===== src/rtl/spi_slave_pkg.sv =====
`default_nettype none
// +--------------------------------------------------------------------+
// | spi_slave_pkg : register map, bit positions, FSM states and fill    |
// | value shared by the SPI slave and the companion spi_master.         |
// | Revision 1.0                                                        |
// +--------------------------------------------------------------------+
package spi_slave_pkg;

  localparam logic [3:0] ADDR_STATUS   = 4'h0;
  localparam logic [3:0] ADDR_DATA_OUT = 4'h1;
  localparam logic [3:0] ADDR_DATA_IN  = 4'h2;
  localparam logic [3:0] ADDR_CTRL     = 4'h3;

  localparam int STAT_SELECTED = 0;
  localparam int STAT_RX_FULL  = 1;
  localparam int STAT_OVERRUN  = 2;
  localparam int STAT_TX_EMPTY = 3;

  localparam int CTRL_CPHA   = 0;
  localparam int CTRL_CPOL   = 1;
  localparam int CTRL_EN     = 2;
  localparam int CTRL_INT_EN = 3;

  localparam logic [7:0] TX_FILL = 8'hFF;

  typedef enum logic [1:0] {
    ST_IDLE  = 2'd0,
    ST_LOAD  = 2'd1,
    ST_SHIFT = 2'd2,
    ST_DONE  = 2'd3
  } spi_state_e;

  // Leading edge is the idle->active SCLK transition for the given CPOL.
  function automatic logic lead_edge(input logic cpol, input logic rise, input logic fall);
    return cpol ? fall : rise;
  endfunction

endpackage
`default_nettype wire


===== src/rtl/spi_slave_if.sv =====
`default_nettype none
// +--------------------------------------------------------------------+
// | spi_slave_if : CPU register-access bus of the SPI slave.           |
// | Revision 1.0                                                        |
// +--------------------------------------------------------------------+
interface spi_slave_if;
  logic       i_en;
  logic       i_wr;
  logic [3:0] i_addr;
  logic [7:0] i_data;
  logic [7:0] o_data;

  modport master (output i_en, output i_wr, output i_addr, output i_data, input o_data);
  modport slave  (input i_en, input i_wr, input i_addr, input i_data, output o_data);
endinterface
`default_nettype wire


===== src/rtl/spi_slave_sync_bits.sv =====
`default_nettype none
// +--------------------------------------------------------------------+
// | sync_bits : multi-bit flop-chain synchronizer with reset preset.    |
// | Revision 1.0                                                        |
// +--------------------------------------------------------------------+
module sync_bits #(
  parameter int               WIDTH       = 1,
  parameter int               SYNC_STAGES = 2,
  parameter logic [WIDTH-1:0] RESET_VAL   = '0
) (
  input  wire logic             clk_i,
  input  wire logic             rst_i,
  input  wire logic [WIDTH-1:0] d_i,
  output logic      [WIDTH-1:0] q_o
);

  // Fewer than two stages would not settle metastability.
  localparam int N_STAGES = (SYNC_STAGES < 2) ? 2 : SYNC_STAGES;

  logic [WIDTH-1:0] stage_q [N_STAGES];

  always_ff @(posedge clk_i) begin
    if (rst_i) begin
      for (int s = 0; s < N_STAGES; s++) stage_q[s] <= RESET_VAL;
    end else begin
      stage_q[0] <= d_i;
      for (int s = 1; s < N_STAGES; s++) stage_q[s] <= stage_q[s-1];
    end
  end

  assign q_o = stage_q[N_STAGES-1];

endmodule
`default_nettype wire


===== src/rtl/spi_slave.sv =====
`default_nettype none
// +--------------------------------------------------------------------+
// | spi_slave : 8-bit SPI slave (modes 0-3) with CPU register access.   |
// | Optional interrupt output enabled by defining SPI_SLAVE_INT_EN.     |
// | Revision 1.0                                                        |
// +--------------------------------------------------------------------+
module spi_slave
  import spi_slave_pkg::*;
#(
  parameter int SYNC_STAGES = 2
) (
  input  wire logic i_clk,
  input  wire logic i_rst,
  input  wire logic i_SCLK,
  input  wire logic i_MOSI,
  input  wire logic i_SS_bar,
  output logic      o_MISO,
  output logic      o_MISO_oe,
  output logic      o_int,
  spi_slave_if.slave cpu
);

`ifdef SPI_SLAVE_INT_EN
  localparam logic [3:0] CTRL_WMASK = 4'hF;
`else
  localparam logic [3:0] CTRL_WMASK = 4'h7;
`endif

  logic [2:0] sync_w;
  logic       sclk_s, mosi_s, ss_s;

  sync_bits #(
    .WIDTH      (3),
    .SYNC_STAGES(SYNC_STAGES),
    .RESET_VAL  (3'b100)
  ) u_sync (
    .clk_i(i_clk),
    .rst_i(i_rst),
    .d_i  ({i_SS_bar, i_MOSI, i_SCLK}),
    .q_o  (sync_w)
  );

  assign {ss_s, mosi_s, sclk_s} = sync_w;

  spi_state_e state_q;
  logic [3:0] ctrl_q;
  logic [7:0] data_in_q, tx_hold_q, tx_shift_q, rx_shift_q, rdata_q, rdata_d;
  logic       rx_full_q, overrun_q, tx_empty_q;
  logic [2:0] bit_cnt_q;
  logic       sclk_prev_q, ss_prev_q;

  logic sclk_rise, sclk_fall, ss_fall, lead, trail, sample_edge, shift_edge;
  logic enable, cpu_rd, cpu_wr, rd_data_in;
  logic [7:0] status_w;

  assign sclk_rise   = sclk_s & ~sclk_prev_q;
  assign sclk_fall   = ~sclk_s & sclk_prev_q;
  assign ss_fall     = ss_prev_q & ~ss_s;
  assign lead        = lead_edge(ctrl_q[CTRL_CPOL], sclk_rise, sclk_fall);
  assign trail       = lead_edge(ctrl_q[CTRL_CPOL], sclk_fall, sclk_rise);
  assign sample_edge = ctrl_q[CTRL_CPHA] ? trail : lead;
  assign shift_edge  = ctrl_q[CTRL_CPHA] ? lead : trail;

  assign enable     = ctrl_q[CTRL_EN];
  assign cpu_rd     = cpu.i_en & ~cpu.i_wr;
  assign cpu_wr     = cpu.i_en & cpu.i_wr;
  assign rd_data_in = cpu_rd && (cpu.i_addr == ADDR_DATA_IN);

  assign status_w = {4'b0000, tx_empty_q, overrun_q, rx_full_q, ~ss_s};

  always_comb begin
    rdata_d = 8'h00;
    case (cpu.i_addr)
      ADDR_STATUS:   rdata_d = status_w;
      ADDR_DATA_OUT: rdata_d = tx_hold_q;
      ADDR_DATA_IN:  rdata_d = data_in_q;
      ADDR_CTRL:     rdata_d = {4'b0000, ctrl_q};
      default:       rdata_d = 8'h00;
    endcase
  end

  always_ff @(posedge i_clk) begin
    if (i_rst) begin
      state_q     <= ST_IDLE;
      ctrl_q      <= 4'h0;
      data_in_q   <= 8'h00;
      tx_hold_q   <= 8'h00;
      tx_shift_q  <= 8'h00;
      rx_shift_q  <= 8'h00;
      rdata_q     <= 8'h00;
      rx_full_q   <= 1'b0;
      overrun_q   <= 1'b0;
      tx_empty_q  <= 1'b1;
      bit_cnt_q   <= 3'd0;
      sclk_prev_q <= 1'b0;
      ss_prev_q   <= 1'b1;
    end else begin
      sclk_prev_q <= sclk_s;
      ss_prev_q   <= ss_s;

      if (cpu_rd) rdata_q <= rdata_d;
      if (rd_data_in) rx_full_q <= 1'b0;
      if (cpu_wr && cpu.i_addr == ADDR_STATUS && cpu.i_data[STAT_OVERRUN])
        overrun_q <= 1'b0;

      case (state_q)
        ST_IDLE: begin
          if (ss_fall && enable) state_q <= ST_LOAD;
        end
        ST_LOAD: begin
          tx_shift_q <= tx_empty_q ? TX_FILL : tx_hold_q;
          tx_empty_q <= 1'b1;
          bit_cnt_q  <= 3'd0;
          state_q    <= ss_s ? ST_IDLE : ST_SHIFT;
        end
        ST_SHIFT: begin
          if (ss_s) begin
            state_q <= ST_IDLE;
          end else if (sample_edge) begin
            rx_shift_q <= {rx_shift_q[6:0], mosi_s};
            bit_cnt_q  <= bit_cnt_q + 3'd1;
            if (bit_cnt_q == 3'd7) state_q <= ST_DONE;
          end else if (shift_edge && bit_cnt_q != 3'd0) begin
            // The edge before the first sample of a byte must not shift:
            // the MSB loaded in LOAD is still being presented.
            tx_shift_q <= {tx_shift_q[6:0], 1'b0};
          end
        end
        ST_DONE: begin
          if (!rx_full_q || rd_data_in) begin
            data_in_q <= rx_shift_q;
            rx_full_q <= 1'b1;
          end else begin
            overrun_q <= 1'b1;
          end
          state_q <= ss_s ? ST_IDLE : ST_LOAD;
        end
        default: state_q <= ST_IDLE;
      endcase

      if (!enable) state_q <= ST_IDLE;

      // A CPU write to DATA_OUT wins over LOAD marking the buffer consumed.
      if (cpu_wr && cpu.i_addr == ADDR_DATA_OUT) begin
        tx_hold_q  <= cpu.i_data;
        tx_empty_q <= 1'b0;
      end
      if (cpu_wr && cpu.i_addr == ADDR_CTRL) ctrl_q <= cpu.i_data[3:0] & CTRL_WMASK;
    end
  end

  assign cpu.o_data = rdata_q;
  assign o_MISO_oe  = ~ss_s & enable;
  assign o_MISO     = o_MISO_oe & tx_shift_q[7];

`ifdef SPI_SLAVE_INT_EN
  logic int_q;
  always_ff @(posedge i_clk) begin
    if (i_rst) int_q <= 1'b0;
    else       int_q <= (rx_full_q | overrun_q) & ctrl_q[CTRL_INT_EN];
  end
  assign o_int = int_q;
`else
  assign o_int = 1'b0;
`endif

endmodule
`default_nettype wire

===== src/flat_wrapper.sv =====
// flat-port wrapper written by rule: the top's interface ports become plain ports
module spi_slave_flat import spi_slave_pkg::*;
#(
  parameter int SYNC_STAGES = 2
)
  (i_clk, i_rst, i_SCLK, i_MOSI, i_SS_bar, o_MISO, o_MISO_oe, o_int, cpu_i_en, cpu_i_wr, cpu_i_addr, cpu_i_data, cpu_o_data);
  spi_slave_if cpu_i ();
  input  wire logic i_clk;
  input  wire logic i_rst;
  input  wire logic i_SCLK;
  input  wire logic i_MOSI;
  input  wire logic i_SS_bar;
  output logic o_MISO;
  output logic o_MISO_oe;
  output logic o_int;
  input wire logic [$bits(cpu_i.i_en)-1:0] cpu_i_en;
  input wire logic [$bits(cpu_i.i_wr)-1:0] cpu_i_wr;
  input wire logic [$bits(cpu_i.i_addr)-1:0] cpu_i_addr;
  input wire logic [$bits(cpu_i.i_data)-1:0] cpu_i_data;
  output wire logic [$bits(cpu_i.o_data)-1:0] cpu_o_data;
  assign cpu_i.i_en = cpu_i_en;
  assign cpu_i.i_wr = cpu_i_wr;
  assign cpu_i.i_addr = cpu_i_addr;
  assign cpu_i.i_data = cpu_i_data;
  assign cpu_o_data = cpu_i.o_data;
  spi_slave #(.SYNC_STAGES(SYNC_STAGES)) u_core (.i_clk(i_clk), .i_rst(i_rst), .i_SCLK(i_SCLK), .i_MOSI(i_MOSI), .i_SS_bar(i_SS_bar), .o_MISO(o_MISO), .o_MISO_oe(o_MISO_oe), .o_int(o_int), .cpu(cpu_i));
endmodule

===== config.mk =====
export PLATFORM = asap7
export DESIGN_NAME = spi_slave_flat
export DESIGN_NICKNAME = d
export VERILOG_FILES = /design/src/rtl/spi_slave_pkg.sv /design/src/rtl/spi_slave_if.sv /design/src/rtl/spi_slave_sync_bits.sv /design/src/rtl/spi_slave.sv /design/src/flat_wrapper.sv
export SDC_FILE = /design/constraint.sdc
export NUM_CORES = 1
export LEC_CHECK = 0
export ABC_CLOCK_PERIOD_IN_PS = 1290
export BUFFER_PORTS_ARGS = -buffer_cell BUFx4_ASAP7_75t_R
export CAP_MARGIN = 0
export CORE_MARGIN = 1
export CORE_UTILIZATION = 45
export CORNER = WC
export CTS_CLUSTER_DIAMETER = 5
export DETAILED_ROUTE_END_ITERATION = 8
export PLACE_DENSITY = 0.63
export SLEW_MARGIN = 10
export SYNTH_ARGS = -nofsm -noshare
export SYNTH_HDL_FRONTEND = slang
export SYNTH_SLANG_ARGS = --single-unit

===== constraint.sdc =====
# times in ps, capacitances in fF
create_clock -name i_clk -period 1290 [get_ports i_clk]
set_input_delay 129 -clock i_clk [delete_from_list [all_inputs] [get_ports i_clk]]
set_output_delay 129 -clock i_clk [all_outputs]
set_load 0.5 [all_outputs]

# == Word level (Yosys, flattened, before mapping) ==
# Memories as Yosys holds them, arrays and structs flattened.
# Cells that the tools add are included.
# op_classes
n_addsub,1
eq_ne,14
muxes,33
n_bitwise,14
reduce_logical,20
# ops
cell,count
8-bit two-way mux,4
8-bit one-hot mux with 4 select lines,1
1-bit two-way mux,16
8-bit one-hot mux with 2 select lines,1
3-bit two-way mux,4
2-bit two-way mux,5
3-bit AND reduction,3
"4-bit by 2-bit == test with 1-bit output, second input constant",2
2-bit one-hot mux with 4 select lines,1
1-bit bitwise AND,7
1-bit logical AND,7
"2-bit by 1-bit != test with 1-bit output, second input constant",3
"3-bit by 1-bit != test with 1-bit output, second input constant",2
3-bit one-hot mux with 2 select lines,1
1-bit inverter,5
"2-bit == test, second input constant",2
"4-bit by 1-bit == test with 1-bit output, second input constant",1
4-bit logical NOT,1
"2-bit != test, second input constant",2
4-bit AND reduction,1
2-bit nonzero test,2
"3-bit by 1-bit adder with 3-bit output, second input constant",1
"3-bit == test, second input constant",1
3-bit nonzero test,1
other kinds (7),8
# word_totals
ff_bits,53
ramBits,6
input_bits,19
output_inout_bits,11
mem_count,1
# mem_list
memory,words,width,rd,rd_clocked_by_memory_dff,wr,line_no,rtl
u_core.u_sync.stage_q,2,3,2,0,2,spi_slave_sync_bits.sv:20,logic [WIDTH-1:0] stage_q [N_STAGES];

# == Longest topological paths before layout ==
# Gate-level depths: netlist of run 1.
# An unclocked memory read counts as a cell.
# depth
word_depth,10
depth_mapped,8

# == Cells and area by module ==
# A second synthesis of run 1 with hierarchy kept.
# unflattened
hier_cells,328
area_unflattened_um2,42.399
# modules_own_cells
mod,instances,cells_each,area_per_inst_um2,seq_area_each_um2
spi_slave,1,309,39.716,15.455
sync_bits,1,19,2.683,1.750

# == Least setup slack after synthesis of run 1 ==
# No wires, ideal clock.
# synth_path
path_type,input port to flip-flop
from,input cpu_i_addr[3]
to,register u_core.data_in_q[1]
setup_time_ps,26.8
arrival_time_ps,443.0
t_required_ps,1263.2
slack_ps,820.2
stages,8
path_cell_list,OR3x1 OR4x2 AO21x1 BUFx6f BUFx12f NAND2x1 OA211x2 BUFx6f
# synth_via
elab_chain_cells,4
# synth_lines
item,line_no,rtl
from (decl),flat_wrapper.sv:18,input wire logic [$bits(cpu_i.i_addr)-1:0] cpu_i_addr;
4-bit by 2-bit == test with 1-bit output,spi_slave.sv:67,assign rd_data_in = cpu_rd && (cpu.i_addr == ADDR_DATA_IN);
1-bit logical AND,spi_slave.sv:67,
1-bit logical OR,spi_slave.sv:130,if (!rx_full_q || rd_data_in) begin
2-bit AND reduction (no line),n/a,
to (signal assigned),spi_slave.sv:131,data_in_q <= rx_shift_q;
to (decl),spi_slave.sv:47,"logic [7:0] data_in_q, tx_hold_q, tx_shift_q, rx_shift_q, rdata_q, rdata_d;"
# Every way passes these cells.
# A chain may end at the register's enable or synchronous reset.

# == Worst setup path in the final report of run 1 ==
# layout_path
from,register u_core.ctrl_q[0]
to,register u_core.bit_cnt_q[1]
# layout_via
elab_chain_cells,3
# layout_lines
item,line_no,rtl
from (decl),spi_slave.sv:46,logic [3:0] ctrl_q;
from (signal assigned),spi_slave.sv:148,if (cpu_wr && cpu.i_addr == ADDR_CTRL) ctrl_q <= cpu.i_data[3:0] & CTRL_WMASK;
1-bit two-way mux,spi_slave.sv:61,assign sample_edge = ctrl_q[CTRL_CPHA] ? trail : lead;
2-bit by 1-bit != test with 1-bit output (no line),n/a,
3-bit AND reduction (no line),n/a,
to (signal assigned),spi_slave.sv:121,bit_cnt_q <= bit_cnt_q + 3'd1;
to (decl),spi_slave.sv:49,logic [2:0] bit_cnt_q;
# Every way passes these cells.

==> impl_summary.md, run 1 <==
Yosys
In the synthesized netlist the dominant register cell turns out to be DFFHQNx1_ASAP7_75t_R. The gate count of the mapped netlist is 316. The commonest cells after synthesis are DFFHQNx1_ASAP7_75t_R, NAND2x1_ASAP7_75t_R, OA211x2_ASAP7_75t_R, INVx1_ASAP7_75t_R, BUFx2_ASAP7_75t_R. The post-synthesis instance area is around 42 µm².

The count of cell types in the netlist is 30. Ranked by total cell area, the synthesized netlist is headed by DFFHQNx1_ASAP7_75t_R, OA211x2_ASAP7_75t_R, NAND2x1_ASAP7_75t_R, BUFx2_ASAP7_75t_R, AND3x1_ASAP7_75t_R. The cell with the most instances after synthesis is DFFHQNx1_ASAP7_75t_R. Of the synthesized area, sequential elements account for between 40% and 50%. The flip-flop and latch count after synthesis is a little under 60. The warning count from the yosys run is 1. DFFHQNx1_ASAP7_75t_R takes more of the synthesized area than any other cell. The post-synthesis net count is 335. In the synthesized netlist the async set-or-reset flop fraction comes to 0%. The average instance area after synthesis is approximately 0.13 µm².

The synthesized design devotes to its leading area cell type a little over 40% of total area.

STA
The maximum clock skew at final layout is approximately 8.4 ps. The clock period minus final worst setup slack is between 400 and 500 ps. Setup repair after global routing left no endpoint under its margin.

The worst slew margin relative to its limit is about a third. The maximum frequency from static timing analysis is around 2.2 GHz. Setup violations remaining at the end of the flow were counted as 0. The final hold violation count is 0. The final worst-path setup slack is roughly 830 ps. The final worst-path cycle share is 35.4%.

The slew at the pin with the worst max-slew slack is ~220 ps. The final sum of negative setup slack is 0 ps. The number of max-slew violations in the final report is 0.

Placed design
The worst slack at placement is roughly 770 ps. The total placed cells including tap cells is approximately 370. After legalization and detailed placement, the total HPWL measured 514 µm.

The global placement routability congestion is 0.541. The port buffer count is 28.

Cells and area
The proportion of layout cells with a drive suffix above 1 is 33.8%. The count of inserted antenna diode cells is 0. The final net count is between 300 and 400. The filler cells instantiated in the layout total between 400 and 500. The layout-stage area growth over the synthesis result is 5.26%.

Once layout is complete, the cells apart from fillers number between 300 and 400.

Global routing
Summed over all layers, the global routing overflow is 0. The via count of the first global-routing pass came to 2,327. The overall track demand over capacity in global routing is 6.72%.

The largest net degree at the start of global routing is 34. The global-route wire length before repair is approximately 1.1 mm.

Route
The final routed wire length divided by cell count is approximately 1.9 µm. The count of nets left with antenna violations once routing finished came out at 0. After the first detailed-routing iteration, the DRC count stood at between 100 and 150. The count of TritonRoute iterations in the first routing pass is 3. The DRC violation count after routing is 0. The vias after detailed routing is around 2,600. The final wirelength is 718 µm.

In the routed layout, each cell is associated on average with a via count of about 6.8.

CTS
CTS placed an instance of BUFx2_ASAP7_75t_R at the clock tree root. The H-tree was split into 3 levels. Counting every sink on the clock net gives 59. The clock latency on the worst-skew pair is about 92 ps.

The number of buffers added by the clock tree synthesis step is 9. After clock tree synthesis, the clock-pin slew on the worst setup and hold paths is around 45 ps. The number of gates resized after CTS was 0. The CTS tree is built.

The maximum buffer depth of the clock tree is 2. The number of hold buffers added after CTS was 0. Post-CTS timing repair inserted 0 buffers for setup.

Floorplan
Row generation in the floorplan step produced 35 rows. The core region is approximately 90 µm². The width of the die is roughly 12 µm. Once the floorplan was initialized, standard cells occupied 46.1% of the core. 30 I/O pins were placed. The y dimension of the die is about 12 µm.

The die covers between 100 and 150 µm².

Pwr
Summed over all cells, the static leakage comes to about 0.57 µW. For this design the ratio of total power to cell area is roughly 1800 mW/mm². VDD sags by at most 0.488 mV.

Critical path
The critical path start-end classification is flip-flop to flip-flop. In this run the worst path has a maximum fanout of 17. The sort of element at the start of the critical path is a flip-flop. The required time reported for the critical path endpoint is around 1400 ps. The element type at the critical path end is a flip-flop.

The data arrival time of the critical path is between 500 and 600 ps.

Run status
The run finished with clean final reports.

Worst hold path
The path class of the tightest hold or removal check is flip-flop to flip-flop.

Run
The tool flagged a number of max-cap violations equal to 0.
[where the power goes]
group	internal, µW	switching, µW	total (µW)
Sequential	42.9	0.382	43.4
Combinational	2.32	2.28	4.99
Clock	15.3	14.6	29.9
[metrics by stage]
stage	cell area (µm²)	hold WS [ps]	total power [µW]	util (%)
after global placement	42.3	73.5	50.2	46.8
after global routing	43.8	60.7	80.7	48.5
final	43.8	69.3	78.3	48.5
after floorplan	41.6	67.3	48.6	-
after detailed placement	42.3	69.2	50.2	46.8
after CTS	43.8	68.5	78.8	48.5
[worst paths after layout]
kind	cells after the start	slack [ps]	end	startpoint
setup / recovery	5	834	u_core.bit_cnt_q[1]	u_core.ctrl_q[0]
hold / removal	1	69	u_core.u_sync.stage_q[0][5]	u_core.u_sync.stage_q[0][2]
hold reg to reg	1	69	u_core.u_sync.stage_q[0][5]	u_core.u_sync.stage_q[0][2]
setup reg to reg	5	834	u_core.bit_cnt_q[1]	u_core.ctrl_q[0]
[worst max-delay path, cell delays in order (launching register included)]
cell and delay [ps]:
DFFHQNx1_ASAP7_75t_R 108, XNOR2x2_ASAP7_75t_R 68, OR3x1_ASAP7_75t_R 60, AOI21x1_ASAP7_75t_R 103
AND3x1_ASAP7_75t_R 59, OA21x2_ASAP7_75t_R 33
[kinds of logic after synthesis]
logic type,count (synthesis),synth area share (%)
AOI/OAI and AO/OA,80,23.4
xor gates and xnor gates,2,0.771
buffers and inverters,79,13.8
DFF,59,41.4
other,1,0.105
and+or+nand+nor,95,20.5
[flip-flops by register name (all words and copies together), names as in the netlist, 2 cells and up]
name / count
u_core.cpu.o_data: 8
u_core.tx_shift_q: 8
u_core.ctrl_q: 3
u_core.u_sync.stage_q: 6
u_core.state_q: 2
u_core.rx_shift_q: 8
u_core.tx_hold_q: 8
u_core.bit_cnt_q: 3
u_core.data_in_q: 8
[routing by layer]
metal  track usage, %  vias to the layer above  wire, µm
M7                  0                        -         0
M6                  0                        0         0
M5               2.72                        0        24
M4               2.31                       25        50
M3               11.7                      120       324
M2               16.5                     1407       319
M1                  -                     1046         -
[cells in the final DEF, fill, tap and decap left out]
| cell | netlist | routed |
|---|---|---|
| DFFHQNx1_ASAP7_75t_R | 59 | 59 |
| NAND2x1_ASAP7_75t_R | 38 | 38 |
| OA211x2_ASAP7_75t_R | 34 | 34 |
| INVx1_ASAP7_75t_R | 33 | 33 |
| BUFx4_ASAP7_75t_R | 0 | 28 |
| AND3x1_ASAP7_75t_R | 19 | 19 |
| AO21x1_ASAP7_75t_R | 15 | 15 |
| BUFx2_ASAP7_75t_R | 32 | 12 |
| NOR2x1_ASAP7_75t_R | 10 | 10 |
| OR3x1_ASAP7_75t_R | 10 | 10 |
| AOI211x1_ASAP7_75t_R | 8 | 8 |
| AOI21x1_ASAP7_75t_R | 7 | 7 |
| AND2x2_ASAP7_75t_R | 7 | 7 |
| OR2x2_ASAP7_75t_R | 5 | 5 |
| OA222x2_ASAP7_75t_R | 5 | 5 |
| OAI21x1_ASAP7_75t_R | 3 | 3 |
| OR5x2_ASAP7_75t_R | 3 | 3 |
| BUFx10_ASAP7_75t_R | 0 | 3 |
| OR4x2_ASAP7_75t_R | 2 | 2 |
| OA22x2_ASAP7_75t_R | 2 | 2 |
| OA21x2_ASAP7_75t_R | 2 | 2 |
| XOR2x2_ASAP7_75t_R | 1 | 1 |
| XNOR2x2_ASAP7_75t_R | 1 | 1 |
| OAI22x1_ASAP7_75t_R | 1 | 1 |
| AO22x1_ASAP7_75t_R | 1 | 1 |
| AO221x1_ASAP7_75t_R | 1 | 1 |
| AND4x1_ASAP7_75t_R | 1 | 1 |
| AO32x1_ASAP7_75t_R | 1 | 1 |
| TIELOx1_ASAP7_75t_R | 1 | 1 |
| BUFx4f_ASAP7_75t_R | 0 | 1 |
[final cells by class]
type / instances / area, µm² / share of cell area [%]
Inverter: 33 / 1.44 / 3.30
Sequential cell: 59 / 17.2 / 39.3
Timing Repair Buffer: 29 / 2.93 / 6.69
Multi-Input combinational cell: 177 / 18.6 / 42.5
Tap cell: 70 / 2.04 / 4.66
Clock buffer: 15 / 1.53 / 3.50
Tie cell: 1 / 0.0437 / 0.0999
(Power assumes the default switching activity.)
==> run 2, diff against run 1 <==
Settings changed: ABC_CLOCK_PERIOD_IN_PS 1290 to 460.
Clock period 1290 ps to 460 ps, I/O delays scaled along.
==> impl_summary.md, run 2 (synthesized netlist as in run 1, its figures left out) <==
Placed design
The total placed cells including tap cells was 377 (+2.2%). The total half-perimeter wirelength after legalization and detailed placement is 514 µm (about the same). The port buffer count came to 28 (unchanged). The global placement routability congestion came to 0.559 (+3.3%).

Critical path
The worst setup path is launched from a flip-flop. The buffer and inverter count on the worst path is 0 (unchanged). The signal on the critical path passes through XNOR2x2, OR3x1, AO221x1, NAND2x1, AOI211x1. The element type at the critical path end is a flip-flop. The highest-delay cell along the critical path is DFFHQNx1_ASAP7_75t_R. The data arrival time of the critical path is 516 ps (-10 ps). The critical path start-end classification is flip-flop to flip-flop. The maximum net fanout on the critical path came to 9 (-8). The required time reported for the critical path endpoint came to 546 ps (-813 ps). The number of cells on the worst reg-to-reg path is 5 (unchanged). In this design, the largest share of critical-path delay is due to simple AND/OR/NAND/NOR gates. The largest incremental delay on the critical path was 109 ps (about the same).

The number of gates on the worst path with buffers counted came to 5 (unchanged).

Route
The average via count per standard cell is 6.64 (-1.9%). The final wirelength was 714 µm (-0.56%). The final routed wire length divided by cell count was 1.78 µm (-4.8%).

The count of TritonRoute iterations in the first routing pass is 3 (unchanged). The DRC violation count after routing is 0 (unchanged). The vias after detailed routing is 2,661 (+2.4%). The initial detailed-routing violation count is 76 (-28%).

The remaining number of nets flagged by the antenna check after routing is 0 (unchanged).

STA
The final hold violation count came to 0 (unchanged). The worst slew margin relative to its limit is 36.5% (+4.7 points). The maximum clock skew at final layout was 8.72 ps (+0.278 ps).

The maximum frequency from static timing analysis is 2.33 GHz (+6.1%). Setup repair after global routing left no endpoint under its margin. The final worst-path cycle share is 93.4% (+58 points).

The slew at the pin with the worst max-slew slack is 203 ps (-15.0 ps). The number of setup violations in the final report is 0 (unchanged). The final sum of negative setup slack came to 0 ps (unchanged).

The clock period minus final worst setup slack is 430 ps (-26.4 ps). The number of max-slew violations in the final report came to 0 (unchanged).

Cells and area
The library cells used most frequently in the layout, excluding fill and tap cells, are DFFHQNx1_ASAP7_75t_R, NAND2x1_ASAP7_75t_R, OA211x2_ASAP7_75t_R. The proportion of layout cells with a drive suffix above 1 is 37.2% (+3.4 points). The commonest non-fill, non-tap cell in the layout is DFFHQNx1_ASAP7_75t_R. The layout-stage area growth over the synthesis result is 7.99%. The final instance count without filler cells was 401 (+4.4%).

The count of inserted antenna diode cells was 0 (unchanged). The final net count was 345 (+4.9%).

CTS
The clock latency on the worst-skew pair came to 93 ps (about the same). The number of H-tree levels came to 3 (unchanged). The tree is rooted in a BUFx2_ASAP7_75t_R. The CTS sink count came to 59 (unchanged). The count of instances resized after the clock tree is built is 0 (unchanged). The clock-pin slew reported for the worst setup and hold paths after clock tree synthesis came to 45 ps (about the same). The maximum buffer depth of the clock tree came to 2 (unchanged). The CTS tree is built. The number of buffers added by the clock tree synthesis step was 9 (unchanged).

Floorplan
The area of the die is 135 µm² (unchanged). The row count is 35 (unchanged). The width of the die is 11.6 µm (unchanged).

The area of the placeable core is 90.3 µm² (unchanged). The initial cell density of the core came to 46.1% (unchanged). The y dimension of the die is 11.6 µm (unchanged). The number of top-level pins is 30 (unchanged).

Worst hold path
The cell depth of the worst min-delay path came to 2 (+1). The worst hold path belongs to the class input pin to flip-flop.

Global routing
The largest net degree at the start of global routing is 23 (-32%). The via count of the first global-routing pass is 2,473 (+6.3%). The overall track demand over capacity in global routing is 6.78% (+0.053 points). The global-route congestion overflow total was 0 (unchanged). The global-route wire length before repair is 1.17 mm (+2.7%).

Run status
The run finished with clean final reports.

Pwr
The standby leakage power is 0.590 µW (+3.5%). The power per unit of standard cell area came to 4810 mW/mm² (+170%). The peak ir drop on the vdd network is 1.26 mV (+160%).

Run
The number of maximum-capacitance violations came to 0 (unchanged).
==> run 2: cell types whose count changed in the layout (fill, tap and decap cells not counted), sizes merged <==
cell  delta
INV      +3
BUF     +14
==> run 2: layout make-up <==
type	instances	area, µm²
Fill cell	492	45.4
Multi-Input combinational cell	177	18.6
Sequential cell	59	17.2
Timing Repair Buffer	45	4.13
Tap cell	70	2.04
Inverter	33	1.44
Clock buffer	13	1.25
Clock inverter	3	0.219
Tie cell	1	0.0437
==> run 2: final timing paths <==
kind | to | startpoint | slack (ps)
setup / recovery | u_core.tx_shift_q[2] | u_core.ctrl_q[0] | 30
hold / removal | u_core.tx_hold_q[0] | cpu_i_data[0] | 11
setup reg to reg | u_core.tx_shift_q[2] | u_core.ctrl_q[0] | 30
hold reg to reg | u_core.u_sync.stage_q[0][5] | u_core.u_sync.stage_q[0][2] | 69
==> run 2: power breakdown <==
| part | total (µW) | internal, µW | switching [µW] |
|---|---|---|---|
| sequential | 121 | 120 | 1.07 |
| combinational | 14.4 | 7.35 | 6.68 |
| clock | 80.3 | 36.4 | 43.9 |
==> run 2: through the flow <==
stage / utilization, % / hold slack, ps / setup WS [ps] / area [µm²] / total power (µW)
final: 49.7 / 11.1 / 30.3 / 44.9 / 216
after global routing: 49.7 / 1.46 / 19.3 / 44.9 / 222
after CTS: 49.3 / 5.00 / 34.7 / 44.6 / 217
after detailed placement: 47.5 / 68.8 / 14.4 / 42.9 / 140
after global placement: 47.5 / 68.1 / 24.4 / 42.9 / 140
after floorplan: - / 55.6 / 31.9 / 41.6 / 135
==> run 2: what timing repair did <==
action                     CTS  global route
setup endpoints to repair    0             0
setup buffers                0             0
hold endpoints to repair     3             5
hold buffers                 3             5
==> run 2: per-layer routing <==
metal	track usage, %	routed length, µm
M2	16.2	326
M3	12.4	324
M4	2.13	40
M5	2.60	22
M6	0	0
M7	0	0
==> run 3, diff against run 2 <==
Settings changed: HOLD_SLACK_MARGIN from default to 15.0.
==> impl_summary.md, run 3 (synthesized netlist as in run 1, its figures left out) <==
Cells and area
Leaving out fill and tap cells, the most frequent cell in the layout is DFFHQNx1_ASAP7_75t_R. The filler cell count in the final layout is 491 (-0.20%). The layout-stage area growth over the synthesis result is 9.04%. In the layout the commonest cells are DFFHQNx1_ASAP7_75t_R, NAND2x1_ASAP7_75t_R, OA211x2_ASAP7_75t_R. The final cell area excluding filler cells is 45.4 µm² (+0.97%). The count of inserted antenna diode cells is 0 (unchanged).

The proportion of layout cells with a drive suffix above 1 is 38.3% (+1.1 points). The final instance count without filler cells came to 407 (+1.5%). The final net count came to 351 (+1.7%).

Route
The DRC violation count after routing is 0 (unchanged). The vias after detailed routing is 2,693 (+1.2%). The initial detailed-routing violation count is 72 (-5.3%).

The average via count per standard cell was 6.62 (-0.29%). The remaining number of nets flagged by the antenna check after routing came to 0 (unchanged). The final wirelength came to 719 µm (+0.70%). The count of TritonRoute iterations in the first routing pass was 4 (+1).

The final routed wire length divided by cell count was 1.77 µm (-0.78%).

Floorplan
The initial cell density of the core is 46.1% (unchanged). The number of top-level pins is 30 (unchanged). The width of the die is 11.6 µm (unchanged). The row count was 35 (unchanged). The area of the placeable core is 90.3 µm² (unchanged).

The y dimension of the die is 11.6 µm (unchanged). The area of the die was 135 µm² (unchanged).

Pwr
The standby leakage power is 0.596 µW (+0.96%). The switching power of the nets came to 52.0 µW (+0.65%). The sequential share of power was 56.0% (-0.2 points). The combinational share of power is 7.0% (+0.3 points). The design internal power came to 164 µW (+0.31%). The share of total power consumed by net switching is 23.9% (+0.061 points). The peak ir drop on the vdd network is 1.26 mV (about the same).

The power per unit of standard cell area is 4790 mW/mm² (-0.57%). The clock share of power is 37.1% (about the same).

STA
Setup repair after global routing left no endpoint under its margin. The final worst-path setup slack came to 29.1 ps (-1.28 ps). The final hold violation count is 0 (unchanged). The final worst-path cycle share is 93.7% (+0.28 points). The clock period minus final worst setup slack is 431 ps (+1.28 ps).

The hold slack was 27.8 ps (+16.7 ps). The slew at the pin with the worst max-slew slack was 203 ps (-0.130 ps). The number of max-slew violations in the final report was 0 (unchanged). The maximum clock skew at final layout is 8.30 ps (-0.418 ps). The maximum frequency from static timing analysis is 2.32 GHz (-0.30%). The worst slew margin relative to its limit is 36.6% (+0.041 points). The final sum of negative setup slack is 0 ps (unchanged). The number of setup violations in the final report was 0 (unchanged).

Critical path
The critical path is of the flip-flop to flip-flop type. The maximum net fanout on the critical path is 9 (unchanged). The required time reported for the critical path endpoint is 546 ps (about the same). The data arrival time of the critical path came to 517 ps (about the same).

STA classifies the critical path startpoint as a flip-flop. STA classifies the critical path endpoint as a flip-flop. The worst reg-to-reg setup slack is 29 ps (about the same).

Global routing
The via count of the first global-routing pass was 2,518 (+1.8%). The overall track demand over capacity in global routing is 6.83% (+0.052 points). The global-route congestion overflow total is 0 (unchanged). The global-route wire length before repair is 1.18 mm (+0.94%).

The largest net degree at the start of global routing is 23 (unchanged).

CTS
The clock-pin slew reported for the worst setup and hold paths after clock tree synthesis is 46 ps (+2 ps). The clock tree root driver cell is BUFx2_ASAP7_75t_R. The buffers inserted during post-CTS setup optimization is 0 (unchanged). The number of buffers added by the clock tree synthesis step is 9 (unchanged). TritonCTS built the clock tree. The maximum buffer depth of the clock tree came to 2 (unchanged).

The number of H-tree levels is 3 (unchanged). The CTS sink count is 59 (unchanged). The count of instances resized after the clock tree is built is 0 (unchanged). The clock latency on the worst-skew pair is 93 ps (about the same).

Run status
The flow ran to the end, and the final reports show no timing, DRC or antenna violations.

Placed design
The port buffer count was 28 (unchanged). The worst slack at placement came to 14.4 ps (unchanged). The total half-perimeter wirelength after legalization and detailed placement is 514 µm (unchanged). The total placed instance area is 42.9 µm² (unchanged). The global placement routability congestion came to 0.559 (unchanged). The total placed cells including tap cells is 377 (unchanged).

Worst hold path
The worst hold path class is input pin to flip-flop.

Run
The number of maximum-capacitance violations is 0 (unchanged).
run 3: changes by cell type in the layout (fill, tap and decap cells not counted):
cell               change
BUFx2_ASAP7_75t_R      +6
run 3: final cells by class:
cell class              count  area, µm²  share of cell area [%]
clock buffers              13       1.25                    2.76
inverters                  33       1.44                    3.18
well taps                  70       2.04                    4.50
multi-input cells         177       18.6                    41.0
tie cells                   1     0.0437                  0.0964
repair buffers             51       4.56                    10.1
clock inverters             3      0.219                   0.482
flip-flops and latches     59       17.2                    37.9
run 3: per-stage QoR:
step | power, µW | utilization [%]
2_1_floorplan | 135 | -
3_3_place_gp | 140 | 47.5
3_5_place_dp | 140 | 47.5
4_1_cts | 218 | 50.1
5_1_grt | 223 | 50.2
6_report | 217 | 50.2
run 3: layer usage:
| metal | global-route usage [%] | share of wire [%] | wire [µm] | vias to the layer above |
|---|---|---|---|---|
| M6 | 0 | 0 | 0 | 0 |
| M5 | 2.66 | 3.1 | 22 | 0 |
| M1 | - | - | - | 1091 |
| M3 | 12.5 | 46 | 328 | 94 |
| M4 | 1.92 | 4.3 | 31 | 24 |
| M2 | 16.4 | 47 | 337 | 1484 |
| M7 | 0 | 0 | 0 | - |
run 3: worst max-delay path, cell delays in order, from the launching register on:
cell and delay (ps):
DFFHQNx1_ASAP7_75t_R 109, XNOR2x2_ASAP7_75t_R 69, OR3x1_ASAP7_75t_R 44, AO221x1_ASAP7_75t_R 78, NAND2x1_ASAP7_75t_R 79, AOI211x1_ASAP7_75t_R 42
run 3: timing repair:
| action | in CTS | in global routing |
|---|---|---|
| endpoints found under the hold margin | 14 | 1 |
| hold buffers | 13 | 1 |
| endpoints found under the setup margin | 0 | 0 |
run 3: worst paths after layout:
check,cells after the start,startpoint,end
setup reg to reg,5,u_core.ctrl_q[0],u_core.tx_shift_q[2]
hold / removal,3,cpu_i_en,u_core.cpu.o_data[2]
hold reg to reg,1,u_core.u_sync.stage_q[0][2],u_core.u_sync.stage_q[0][5]
setup / recovery,5,u_core.ctrl_q[0],u_core.tx_shift_q[2]
run 3: power by group through the flow:
stage	logic, µW	registers (µW)	clock network [µW]
final	15.1	121	80.5
after global routing	15.9	121	85.8
after CTS	15.0	121	81.2
after detailed placement	13.5	127	0
after global placement	13.5	127	0
after floorplan	8.76	126	0
